<file path="src/rtl/mux41_arb_pkg.sv">
// Shared types and helpers for the mux41 round-robin arbiter.
// Optional build macro used by the top: MUX41_ARB_LOCK_EN.
package mux41_arb_pkg;

  localparam int N_REQ = 4;
  localparam int SEL_W = 2;

  typedef enum logic [0:0] {
    IDLE  = 1'b0,
    GRANT = 1'b1
  } state_t;

  function automatic logic [N_REQ-1:0] onehot2(input logic [SEL_W-1:0] sel);
    logic [N_REQ-1:0] oh;
    case (sel)
      2'd0:    oh = 4'b0001;
      2'd1:    oh = 4'b0010;
      2'd2:    oh = 4'b0100;
      2'd3:    oh = 4'b1000;
      default: oh = 4'b0000;
    endcase
    return oh;
  endfunction

endpackage

</file>
<file path="src/rtl/mux41_rr_arb_pick.sv">
// Combinational round-robin picker: first set request after ptr, wrapping mod 4.
module rr_pick4
  import mux41_arb_pkg::*;
(
  input  logic [N_REQ-1:0] req,
  input  logic [SEL_W-1:0] ptr,
  output logic [SEL_W-1:0] pick,
  output logic             any
);

  logic             found;
  logic [SEL_W-1:0] idx;

  // Scan ptr+1 .. ptr+4; the lowest offset with a request wins.
  always_comb begin
    pick  = 2'd0;
    found = 1'b0;
    idx   = 2'd0;
    for (int i = 1; i <= N_REQ; i++) begin
      idx = ptr + 2'(i);
      if (!found && req[idx]) begin
        pick  = idx;
        found = 1'b1;
      end else begin
        found = found;
      end
    end
  end

  assign any = |req;

endmodule

</file>
<file path="src/rtl/mux41_rr_arb.sv">
// Round-robin arbiter/sequencer driving a 4:1 mux datapath over valid/ready.
// Build macro MUX41_ARB_LOCK_EN adds a lock input that extends a burst.
module mux41_rr_arb
  import mux41_arb_pkg::*;
#(
  parameter int WIDTH = 8,
  parameter int BURST = 4
) (
  input  logic             clk,
  input  logic             rst,
  input  logic [N_REQ-1:0] req_valid,
  output logic [N_REQ-1:0] req_ready,
  input  logic [WIDTH-1:0] i0,
  input  logic [WIDTH-1:0] i1,
  input  logic [WIDTH-1:0] i2,
  input  logic [WIDTH-1:0] i3,
  output logic             out_valid,
  input  logic             out_ready,
  output logic [WIDTH-1:0] out_data,
  output logic             s1,
  output logic             s0,
  output logic [N_REQ-1:0] grant,
  output logic             busy
`ifdef MUX41_ARB_LOCK_EN
  ,
  input  logic             lock
`endif
);

  localparam int CW = $clog2(BURST + 1);
  localparam logic [CW-1:0] LAST = CW'(BURST - 1);

  state_t           state_r, state_nx;
  logic [SEL_W-1:0] ptr_r, ptr_nx;
  logic [SEL_W-1:0] sel_r, sel_nx;
  logic [N_REQ-1:0] grant_r, grant_nx;
  logic [CW-1:0]    count_r, count_nx;

  logic [SEL_W-1:0] pick_s;
  logic             any_s;
  logic             beat_s;
  logic             lock_s;
  logic [WIDTH-1:0] mux_s;

`ifdef MUX41_ARB_LOCK_EN
  assign lock_s = lock;
`else
  assign lock_s = 1'b0;
`endif

  rr_pick4 u_pick (
    .req  (req_valid),
    .ptr  (ptr_r),
    .pick (pick_s),
    .any  (any_s)
  );

  // State, pointer, select, grant and beat-count registers.
  always_ff @(posedge clk) begin
    if (rst) begin
      state_r <= IDLE;
      ptr_r   <= 2'd3;
      sel_r   <= 2'd0;
      grant_r <= 4'b0000;
      count_r <= {CW{1'b0}};
    end else begin
      state_r <= state_nx;
      ptr_r   <= ptr_nx;
      sel_r   <= sel_nx;
      grant_r <= grant_nx;
      count_r <= count_nx;
    end
  end

  // Next-state: arbitrate in IDLE, count beats and decide release in GRANT.
  always_comb begin
    state_nx = state_r;
    ptr_nx   = ptr_r;
    sel_nx   = sel_r;
    grant_nx = grant_r;
    count_nx = count_r;
    case (state_r)
      IDLE: begin
        if (any_s) begin
          state_nx = GRANT;
          grant_nx = onehot2(pick_s);
          sel_nx   = pick_s;
          ptr_nx   = pick_s;
          count_nx = {CW{1'b0}};
        end else begin
          state_nx = IDLE;
        end
      end
      GRANT: begin
        if (!req_valid[sel_r]) begin
          state_nx = IDLE;
          grant_nx = 4'b0000;
          count_nx = {CW{1'b0}};
        end else if (beat_s) begin
          if (count_r == LAST && !lock_s) begin
            state_nx = IDLE;
            grant_nx = 4'b0000;
            count_nx = {CW{1'b0}};
          end else if (count_r == LAST) begin
            // Locked beats past the limit park the count at its last value.
            count_nx = count_r;
          end else begin
            count_nx = count_r + CW'(1);
          end
        end else begin
          count_nx = count_r;
        end
      end
      default: begin
        state_nx = IDLE;
        grant_nx = 4'b0000;
        count_nx = {CW{1'b0}};
      end
    endcase
  end

  // 4:1 data select driven by the registered mux select.
  always_comb begin
    case (sel_r)
      2'd0:    mux_s = i0;
      2'd1:    mux_s = i1;
      2'd2:    mux_s = i2;
      2'd3:    mux_s = i3;
      default: mux_s = {WIDTH{1'b0}};
    endcase
  end

  // Handshake outputs are live only while a grant is held.
  always_comb begin
    out_valid = 1'b0;
    out_data  = {WIDTH{1'b0}};
    req_ready = 4'b0000;
    if (state_r == GRANT) begin
      out_valid = req_valid[sel_r];
      out_data  = mux_s;
      req_ready = onehot2(sel_r) & {N_REQ{out_ready}};
    end else begin
      out_valid = 1'b0;
    end
  end

  assign beat_s = out_valid & out_ready;
  assign s1     = sel_r[1];
  assign s0     = sel_r[0];
  assign grant  = grant_r;
  assign busy   = (state_r == GRANT);

endmodule

</file>
<file path="config.mk">
export PLATFORM = ihp-sg13g2
export DESIGN_NAME = mux41_rr_arb
export DESIGN_NICKNAME = d
export VERILOG_FILES = /design/src/rtl/mux41_arb_pkg.sv /design/src/rtl/mux41_rr_arb_pick.sv /design/src/rtl/mux41_rr_arb.sv
export SDC_FILE = /design/constraint.sdc
export NUM_CORES = 1
export LEC_CHECK = 0
export BUFFER_PORTS_ARGS = -buffer_cell sg13g2_buf_1
export CORE_MARGIN = 24
export CORE_UTILIZATION = 44
export CTS_BUF_LIST = sg13g2_buf_8
export DETAILED_ROUTE_END_ITERATION = 8
export PLACE_DENSITY = 0.77
export SLEW_MARGIN = 20
export SYNTH_ARGS = -nofsm -noshare
export SYNTH_HDL_FRONTEND = slang
export SYNTH_SLANG_ARGS = --single-unit
</file>
<file path="constraint.sdc">
create_clock -name clk -period 2.3 [get_ports clk]
set_input_delay 0 -clock clk [delete_from_list [all_inputs] [get_ports clk]]
set_output_delay 0 -clock clk [all_outputs]
set_load 0.01 [all_outputs]
</file>
==> out/metrics.csv, run 1 <==
stage,metric,value,unit
detailed_routing,Via Count,986,
layout,layout cell share with drive strength beyond 1,1.67,%
pwr,Power Dens Cells,267,nW/um2
placement,# port buffers,58,
clock_network,clock root cell,buf_8,
detailed_routing,total wire length,4510,um
clock_network,Clock Pin Slew Worst Setup and Hold Paths,0.03,ns
floorplan,Top-Level Pins,59,
pwr,Sw Share,21.5,%
yosys,Synth area leaders,"dfrbpq_1 34%, mux4_1 18%, o21ai_1 5.8%",
pwr,register share of total power,51.3,%
detailed_routing,Iter 0 DRT Violations,67,
layout,P&R area growth vs syn,32.2,%
clock_network,cts hold-fix bufs,0,
yosys,mapped cell area,1710,um2
pwr,Pleak,0.0895,uW
placement,HPWL after DPL,3990,um
timing,Clock Skews,0.000306,ns
clock_network,CTS H-tree depth,1,
setup_path,Startpoint Class,register,
grt,vias in the first global route,1004,
setup_path,worst-path cell chain,"buf_1, nor2b_1, a22oi_1, o21ai_1, nand3b_1, o21ai_1",
yosys,register area share after synthesis,34.3,%
clock_network,Num CTS Buffers,3,
timing,min cycle time layout,1.30,ns
timing,Final Hold Fails,0,
layout,Fillers,195,
grt,first-pass GRT wire length,6860,um
detailed_routing,DRT antenna net count,0,
layout,FF/Latch Area,588,um2
timing,Least-Margin Pin Slew,0.273,ns
layout,Multi-input gate area,1030,um2
layout,Final #Nets,221,
setup_path,Crit Path Max Fanout,8,
layout,fin util,64.1,%
floorplan,Die X,110,um
pwr,maximum vdd drop,2360,uV
clock_network,clock insertion delay at the later pin of the skew report,0.13,ns
grt,initial antenna violation count,0,
grt,grt total ovfl,0,
pwr,part of the power in the clock network,24.0,%
setup_path,crit path capture type,register,
clock_network,# Post-CTS Setup Buffers,0,
setup_path,crit-path most repeated cell,o21ai_1,
timing,Tcrit/Tclk final,56.5,%
timing,RSZ-0062 raised after global routing,false,
layout,Finished Layout Cells,180,
placement,# placed instances,177,
detailed_routing,drt wl/cell,25.1,um
placement,GP Congestion,0.598,
yosys,Ys Warns,1,
clock_network,CTS Buffer Depth,2,
detailed_routing,via/cell ratio,5.48,
detailed_routing,DRT Pass-1 Iters,4,
yosys,Post-Syn Area per Cell,16.0,um2
worst_hold_path,Worst Hold Class,primary input to register,
timing,setup violators final,0,
floorplan,row count,15,
timing,worst hold slack,0.0974,ns
clock_network,clock tree sinks,12,
layout,number of antenna diodes,0,
detailed_routing,DRC viols,0,
timing,headroom to the max-slew limit,89.1,%
clock_network,Resize count post-CTS,0,
floorplan,die span in y,110,um
yosys,top-count cell post-synth,dfrbpq_1,
grt,total global-route track usage,5.16,%
detailed_routing,WL Metal3,1950,um
timing,highest clock rate,769,MHz
detailed_routing,Metal4 routed WL,46,um
floorplan,Placeable Area,3540,um2
pwr,combinational share of power,24.7,%
floorplan,Tap Count,0,
timing,Slew Limit Fails,0,
pwr,Sw Pwr,130,uW
grt,largest net degree at the start of global routing,9,
timing,pins over their fanout limit,0,
clock_network,CTS tree,built,
yosys,library cells used by synthesis,24,
setup_path,Worst EP arrival,1.29,ns
run,Max Cap Viol,0,
detailed_routing,WL Metal2,2520,um
pwr,cell-internal power,475,uW
yosys,post-synth top area share,34.3,%
timing,final setup TNS,0,ns
setup_path,CP max stage delay,0.26,ns
yosys,Synth area leader,dfrbpq_1,
outcome,outcome,completed,
yosys,flip-flop and latch count after synthesis,12,
floorplan,die area,12200,um2
setup_path,Critical-path top delay cell,o21ai_1,
yosys,Synth Flop Type,dfrbpq_1,
yosys,commonest cells in the netlist,"12 x dfrbpq_1, 11 x o21ai_1, 9 x and2_1, 8 x mux4_1, 8 x nor2_1",
yosys,Mapped Cells,107,
floorplan,initial core utilization,48.5,%
setup_path,worst endpoint required time,2.29,ns
setup_path,WS Path Type,register to register,
==> cells in the final DEF, fill, tap and decap left out, drive strengths merged <==
| cell type | instances |
|---|---|
| buf | 69 |
| nor3 | 4 |
| nand3b | 5 |
| nor4 | 1 |
| or2 | 3 |
| nand3 | 3 |
| mux4 | 8 |
| o21ai | 11 |
| mux2 | 2 |
| dfrbpq | 12 |
| inv | 3 |
| nand2 | 6 |
| and2 | 9 |
| a21o | 1 |
| a22oi | 2 |
| or4 | 2 |
| nand2b | 6 |
| a21oi | 6 |
| nor2b | 7 |
| nor2 | 8 |
| tiehi | 12 |
==> sequential cells by signal, indices dropped and copies added (netlist names) <==
signal / flops
count_r: 3
grant: 4
sel_r: 2
ptr_r: 2
busy: 1
==> cells by family (layout without fill, tap and decap cells) <==
group	after synthesis	count (layout)	synth area share, %
AO/OA/AOI/OAI	20	20	11.0
buffers and inverters	10	72	5.50
flip-flops	12	12	34.3
multiplexers	10	10	19.9
other	1	12	0.423
AND/OR/NAND/NOR	54	54	28.9
==> path summary, 6_finish.rpt <==
check        depth (start not counted)          to  startpoint  slack, ns
max                                  6    grant[2]        busy        1.0
max reg2reg                          6    grant[2]        busy        1.0
min                                  3    grant[1]         rst        0.1
min reg2reg                          2  count_r[2]  count_r[2]       0.28
==> area by class of cell <==
cell class / count / area share (%)
Tie cell: 12 / 3.84
Multi-Input combinational cell: 84 / 45.2
Sequential cell: 12 / 25.9
Clock buffer: 3 / 3.12
Timing Repair Buffer: 66 / 21.1
Inverter: 3 / 0.721
==> metrics by stage <==
step           instance area (um2)  worst slack (ns)  power, uW
2_1_floorplan                 1790              1.27        417
3_3_place_gp                  2200              1.10        460
3_5_place_dp                  2200              1.01        463
4_1_cts                       2270             0.993        610
5_1_grt                       2270             0.830        637
6_report                      2270              1.00        605
==> routing by layer <==
layer | vias up | share of wire (%) | track usage [%]
Metal5 | - | 0 | 0
Metal2 | 442 | 56 | 13.4
Metal1 | 532 | - | -
Metal3 | 12 | 43 | 7.89
Metal4 | 0 | 1.0 | 0
==> worst max-delay path: cells and delay by family (launching register included) <==
kind	cells	cell delay, ns
AO/OA/AOI/OAI	3	0.47
buffers and inverters	1	0.17
flip-flops	1	0.23
AND/OR/NAND/NOR	2	0.28
==> power by group through the flow <==
stage               sequential, uW  combinational [uW]  clock [uW]
floorplan                      312                 105           0
global placement               312                 148           0
detailed placement             313                 151           0
CTS                            310                 152         148
global route                   312                 166         159
finish                         310                 150         145
Power figures use the tool's default switching activity.
==> run 2: changes to the inputs <==
CORE_UTILIZATION = 43   (was 44)
PLACE_DENSITY = 0.79   (was 0.77)
clock period = 1.1 ns   (was 2.3 ns; I/O delays follow)
==> run 2 against run 1 <==
Critical path depth is 1 lower. Count of clock-buffer cells in the layout stayed put. Utilization is 3.8 points lower. Highest routed layer unchanged. Largest cell class unchanged. Largest power group unchanged. Final area is 1.1% higher.
==> out/metrics.csv, run 2 (synthesis results as in run 1) <==
stage,metric,value,unit,change
floorplan,die area,12400,um2,+1.3%
clock_network,CTS tree,built,,
setup_path,reg2reg end,grant[2],,
timing,headroom to the max-slew limit,89.8,%,+0.68 points
setup_path,Crit Path Max Fanout,8,,unchanged
detailed_routing,Iter 0 DRT Violations,73,,+9.0%
grt,grt total ovfl,0,,unchanged
worst_hold_path,hold path depth,2,,-1
pwr,cell-internal power,998,uW,+110%
timing,worst hold slack,0.0961,ns,-0.00128 ns
clock_network,clock root cell,buf_8,,
clock_network,clock insertion delay at the later pin of the skew report,0.13,ns,about the same
detailed_routing,DRT antenna net count,0,,unchanged
detailed_routing,DRT Pass-1 Iters,4,,unchanged
layout,"commonest non-fill, non-tap cell in the layout",buf_1,,
placement,# port buffers,58,,unchanged
pwr,Power Dens Cells,558,nW/um2,+110%
layout,most frequent cells in the layout,"67 x buf_1, 12 x dfrbpq_1, 12 x tiehi",,
timing,min cycle time layout,0.995,ns,
pwr,register share of total power,50.8,%,-0.5 points
worst_hold_path,Worst Hold Endpoint,sel_r[0],,
floorplan,row count,16,,+1
grt,first-pass GRT wire length,7010,um,+2.2%
worst_hold_path,Worst Hold Class,primary input to register,,
pwr,part of the power in the clock network,24.1,%,about the same
pwr,Sw Share,21.9,%,+0.38 points
timing,Least-Margin Pin Slew,0.256,ns,-0.0170 ns
layout,layout cell share with drive strength beyond 1,2.73,%,+1.1 points
grt,total global-route track usage,5.20,%,+0.041 points
setup_path,Worst setup startpoint,sel_r[0],,
clock_network,Num CTS Buffers,3,,unchanged
worst_hold_path,hold_sp,rst,,
setup_path,worst endpoint required time,1.10,ns,-1.19 ns
setup_path,WS Path Type,register to output pin,,
timing,Slew Limit Fails,0,,unchanged
layout,max reg flops,4,,unchanged
floorplan,Top-Level Pins,59,,unchanged
detailed_routing,drt wl/cell,26.1,um,+4.0%
timing,RSZ-0062 raised after global routing,false,,
layout,Fillers,207,,+6.2%
clock_network,CTS H-tree depth,1,,unchanged
layout,P&R area growth vs syn,33.7,%,
setup_path,Worst EP arrival,0.99,ns,-0.30 ns
timing,Final Hold Fails,0,,unchanged
timing,final setup TNS,0,ns,unchanged
floorplan,initial core utilization,45.1,%,-3.4 points
floorplan,Placeable Area,3800,um2,+7.5%
layout,number of antenna diodes,0,,unchanged
setup_path,Startpoint Class,register,,
pwr,Pleak,0.106,uW,+18%
timing,Tcrit/Tclk final,90.4,%,
layout,fin util,60.3,%,-3.8 points
layout,Final #Nets,224,,+1.4%
pwr,Sw Pwr,279,uW,+110%
detailed_routing,total wire length,4770,um,+5.7%
run,Max Cap Viol,0,,unchanged
detailed_routing,via/cell ratio,5.27,,-3.8%
placement,HPWL after DPL,4240,um,+6.1%
floorplan,die span in y,111,um,+0.65%
timing,highest clock rate,1010,MHz,
setup_path,"setup slack, reg-to-reg",0.12,ns,-0.88 ns
grt,vias in the first global route,1012,,+0.80%
floorplan,Tap Count,0,,unchanged
detailed_routing,Via Count,964,,-2.2%
timing,setup violators final,0,,unchanged
detailed_routing,DRC viols,0,,unchanged
grt,largest net degree at the start of global routing,9,,unchanged
setup_path,R2R depth,5,,-1
setup_path,crit path capture type,output pin,,
timing,pins over their fanout limit,0,,unchanged
outcome,outcome,completed,,
clock_network,Clock Pin Slew Worst Setup and Hold Paths,0.03,ns,about the same
placement,GP Congestion,0.602,,+0.67%
timing,Clock Skews,0.000590,ns,+0.000284 ns
grt,initial antenna violation count,0,,unchanged
pwr,combinational share of power,25.2,%,+0.5 points
floorplan,Die X,111,um,+0.65%
clock_network,clock tree sinks,12,,unchanged
clock_network,CTS Buffer Depth,2,,unchanged
pwr,maximum vdd drop,16500,uV,+600%
setup_path,Critical R2R Launch,busy,,
-- run 2: per-stage QoR --
stage	power (uW)	setup WS, ns	instances	cell area [um2]
6_report	1280	0.105	183	2290
5_1_grt	1330	0.00711	183	2290
4_1_cts	1290	0.0178	183	2290
3_5_place_dp	977	0.117	180	2220
3_3_place_gp	963	0.148	180	2220
2_1_floorplan	872	0.0680	118	1790
-- run 2: worst max-delay path by stage --
stage,endpoint
final,out_data[0]
after global routing,grant[2]
after global placement,grant[1]
after floorplan,grant[2]
after CTS,out_data[0]
after detailed placement,grant[2]
-- run 2: power groups by stage --
stage / Clock (uW) / Combinational, uW / Sequential (uW)
floorplan: 0 / 220 / 651
global placement: 0 / 312 / 651
detailed placement: 0 / 324 / 654
CTS: 313 / 325 / 649
global route: 325 / 357 / 652
finish: 307 / 322 / 649
-- run 2: what timing repair did --
action	4_1_cts	5_1_grt
hold buffers	0	0
setup buffers	0	0
setup endpoints to repair	5	8
resized for setup	1	1
hold endpoints to repair	0	0
-- run 2: final cells by class --
class | count | area [um2] | share of cell area [%]
multi-input cells | 84 | 1030 | 44.7
flip-flops and latches | 12 | 588 | 25.7
repair buffers | 69 | 504 | 22.0
tie cells | 12 | 87.1 | 3.80
clock buffers | 3 | 70.8 | 3.09
inverters | 3 | 16.3 | 0.713
-- run 2: critical path: stages (launching register included) --
cell,delay [ns]
dfrbpq_1,0.21
buf_1,0.15
buf_2,0.18
mux4_1,0.16
and2_1,0.08
buf_1,0.09
-- run 2: metal layers --
metal   wire, um  share of wire (%)  track usage, %  vias up
Metal4        49                1.0               0        0
Metal2      2340                 49            12.7      416
Metal5         0                  0               0        -
Metal1         -                  -               -      538
Metal3      2380                 50            8.56       10
==> run 3: changes to the inputs <==
ABC_AREA = 1   (was not set)
CELL_PAD_IN_SITES_DETAIL_PLACEMENT = 0   (was not set)
CELL_PAD_IN_SITES_GLOBAL_PLACEMENT = 2   (was not set)
CORE_UTILIZATION = 25   (was 43)
PLACE_DENSITY = not set   (was 0.79)
PLACE_DENSITY_LB_ADDON = 0.1   (was not set)
SYNTH_HIERARCHICAL = 1   (was not set)
==> run 3 against run 2 <==
The flow now finishes with violations (negative setup slack). Clock power up 4%. First-iteration DRC count fell by 37%. Largest cell class unchanged. Critical path type is now register to register. Largest power group is now combinational cells. Critical endpoint is now grant[1]. Via count up 50%. Sequential cell count stayed put.
==> out/metrics.csv, run 3 <==
stage,metric,value,unit,change
clock_network,clock tree sinks,12,,unchanged
yosys,mapped cell area,2070,um2,+21%
layout,"commonest non-fill, non-tap cell in the layout",buf_1,,
layout,Finished Layout Cells,288,,+57%
yosys,library cells used by synthesis,22,,-8.3%
timing,pins over their fanout limit,0,,unchanged
worst_hold_path,hold_sp,rst,,
pwr,combinational share of power,59.8,%,+35 points
setup_path,worst endpoint required time,1.11,ns,about the same
clock_network,CTS H-tree depth,1,,unchanged
floorplan,Tap Count,0,,unchanged
worst_hold_path,hold path depth,2,,unchanged
detailed_routing,Metal4 routed WL,76,um,+55%
yosys,commonest cells in the netlist,"39 x nand2_1, 22 x nor2_1, 17 x a22oi_1, 17 x inv_1",,
run,Max Cap Viol,0,,unchanged
layout,max reg flops,4,,unchanged
grt,total global-route track usage,4.26,%,-0.94 points
layout,Final #Nets,328,,+46%
timing,Least-Margin Pin Slew,0.194,ns,-0.0628 ns
layout,P&R area growth vs syn,42.8,%,
pwr,Sw Share,40.4,%,+19 points
pwr,cell-internal power,1770,uW,+78%
yosys,register area share after synthesis,28.4,%,-5.9 points
floorplan,Placeable Area,7890,um2,+110%
clock_network,CTS Buffer Depth,2,,unchanged
detailed_routing,Iter 0 DRT Violations,46,,-37%
clock_network,clock root cell,buf_8,,
detailed_routing,DRT antenna net count,0,,unchanged
detailed_routing,total wire length,6130,um,+29%
setup_path,"setup slack, reg-to-reg",-0.08,ns,-0.20 ns
setup_path,Startpoint Class,register,,
timing,worst hold slack,0.0611,ns,-0.0350 ns
pwr,maximum vdd drop,14300,uV,-13%
grt,first-pass GRT wire length,9280,um,+32%
floorplan,die span in y,139,um,+25%
floorplan,Die X,139,um,+25%
grt,largest net degree at the start of global routing,9,,unchanged
timing,setup violators final,8,,+8
setup_path,crit path capture type,register,,
yosys,top-count cell post-synth,nand2_1,,
layout,number of antenna diodes,0,,unchanged
timing,highest clock rate,850,MHz,-15%
pwr,Sw Pwr,1200,uW,+330%
detailed_routing,WL Metal2,2870,um,+22%
pwr,part of the power in the clock network,10.7,%,-13 points
floorplan,initial core utilization,26.3,%,-19 points
yosys,Synth Flop Type,dfrbpq_1,,
outcome,outcome,"finished, violations left",,
setup_path,WS Path Type,register to register,,
worst_hold_path,Worst Hold Endpoint,sel_r[0],,
detailed_routing,Via Count,1446,,+50%
outcome,failing checks,negative setup slack,,
grt,initial antenna violation count,0,,unchanged
floorplan,row count,23,,+7
floorplan,Top-Level Pins,59,,unchanged
yosys,Post-Syn Area per Cell,11.6,um2,-28%
detailed_routing,drt wl/cell,21.3,um,-18%
yosys,Mapped Cells,179,,+67%
clock_network,cts hold-fix bufs,0,,unchanged
timing,Final Hold Fails,0,,unchanged
setup_path,reg2reg end,grant[1],,
timing,Tcrit/Tclk final,107,%,+17 points
detailed_routing,DRC viols,0,,unchanged
placement,# port buffers,58,,unchanged
setup_path,Crit Path Max Fanout,4,,-4
detailed_routing,via/cell ratio,5.02,,-4.7%
clock_network,clock insertion delay at the later pin of the skew report,0.13,ns,about the same
pwr,register share of total power,29.5,%,-21 points
timing,headroom to the max-slew limit,92.3,%,+2.5 points
pwr,Pleak,0.315,uW,+200%
floorplan,die area,19300,um2,+57%
clock_network,CTS tree,built,,
worst_hold_path,Worst Hold Class,primary input to register,,
placement,pre-CTS setup slack,-0.107,ns,-0.224 ns
timing,min cycle time layout,1.18,ns,+0.182 ns
yosys,Synth area leaders,"dfrbpq_1 28%, nand2_1 14%, a22oi_1 8.9%",,
pwr,Power Dens Cells,1010,nW/um2,+80%
yosys,flip-flop and latch count after synthesis,12,,unchanged
setup_path,CP max stage delay,0.19,ns,-0.02 ns
layout,Fillers,554,,+170%
yosys,post-synth top area share,28.4,%,-5.9 points
setup_path,Worst EP arrival,1.19,ns,+0.20 ns
timing,RSZ-0062 raised after global routing,true,,
yosys,Ys Warns,4,,+3
detailed_routing,DRT Pass-1 Iters,4,,unchanged
setup_path,R2R depth,11,,+6
setup_path,Critical R2R Launch,ptr_r[0],,
clock_network,Num CTS Buffers,3,,unchanged
yosys,Synth area leader,dfrbpq_1,,
detailed_routing,WL Metal3,3190,um,+34%
placement,# placed instances,271,,+51%
timing,Clock Skews,0.000609,ns,+0.0000186 ns
grt,grt total ovfl,0,,unchanged
placement,GP Congestion,0.595,,-1.3%
layout,layout cell share with drive strength beyond 1,19.1,%,+16 points
placement,HPWL after DPL,5190,um,+22%
setup_path,Worst setup startpoint,ptr_r[0],,
grt,vias in the first global route,1465,,+45%
pwr,Pwr Total,2980,uW,+130%
timing,worst setup margin,-0.0770,ns,-0.182 ns
layout,most frequent cells in the layout,"92 x buf_1, 34 x nand2_1, 20 x nand2_2",,
setup_path,Critical-path top delay cell,dfrbpq_2,,
clock_network,Clock Pin Slew Worst Setup and Hold Paths,0.03,ns,about the same
timing,Slew Limit Fails,0,,unchanged
setup_path,worst-path cell chain,"buf_2, xnor2_1, nand2_2, nand2_2, nor3_2, nor2b_2, nor2_2, nand3_1, nand3_1, nand2_1, nor2_1",,
[run 3: cell types whose count changed after synthesis, moves of 8 or more]
cell     previous run  this run
and2_1              9         0
nand2_2             0        15
nand3_1             3        15
mux4_1              8         0
o21ai_1            11         1
a21oi_1             6        15
nor2_1              8        22
inv_1               3        17
nand2_1             6        39
a22oi_1             2        17
[run 3: worst max path at each step]
stage / to / slack (ns)
2_1_floorplan: grant[0] / 0.0004
3_3_place_gp: grant[0] / -0.15
3_5_place_dp: grant[0] / -0.11
4_1_cts: grant[3] / -0.09
5_1_grt: grant[1] / -0.20
6_report: grant[1] / -0.08
[run 3: stage by stage]
step	setup TNS [ns]	area (um2)	utilization [%]
final	-0.325	2960	37.5
after global routing	-1.25	2960	37.5
after CTS	-0.440	2850	36.1
after detailed placement	-0.502	2720	34.5
after global placement	-0.602	2720	34.5
after floorplan	0	2160	-
[run 3: cell families (layout without fill, tap and decap cells)]
family / after synthesis / in the layout / share of synthesized area (%)
flip-flops: 12 / 12 / 28.4
buffers and inverters: 23 / 121 / 9.71
XOR/XNOR: 2 / 2 / 1.40
other: 1 / 12 / 0.350
AO/OA/AOI/OAI: 33 / 33 / 15.9
AND/OR/NAND/NOR: 108 / 108 / 44.3
[run 3: critical path: cells and delay by family, from the launching register on]
family                    cells  cell delay, ns
buffers and inverters         1            0.08
DFF                           1            0.19
and+or+nand+nor               9            0.67
xor gates and xnor gates      1            0.13
[run 3: per-layer routing]
layer   vias up  track usage (%)  part of all wire (%)
Metal4        0                0                   1.2
Metal2      625             9.38                    47
Metal3       17             7.81                    52
Metal5        -                0                     0
Metal1      804                -                     -
[run 3: repair_timing]
action | 4_1_cts | 5_1_grt
pin swaps | 10 | 11
resized for setup | 7 | 16
setup endpoints to repair | 8 | 20
setup buffers | 4 | 10
gates cloned | 0 | 0
[run 3: layout make-up]
cell class | count | area, um2 | area share (%)
flip-flops and latches | 12 | 595 | 20.1
tie cells | 12 | 87.1 | 2.94
inverters | 20 | 132 | 4.47
multi-input cells | 143 | 1330 | 45.0
clock buffers | 3 | 70.8 | 2.39
repair buffers | 97 | 738 | 24.9
clock inverters | 1 | 5.44 | 0.184
[run 3: power groups by stage]
stage | sequential, uW | clock [uW] | combinational (uW)
2_1_floorplan | 876 | 0 | 1080
3_3_place_gp | 883 | 0 | 1600
3_5_place_dp | 882 | 0 | 1560
4_1_cts | 875 | 330 | 1650
5_1_grt | 893 | 347 | 2020
6_report | 878 | 318 | 1780
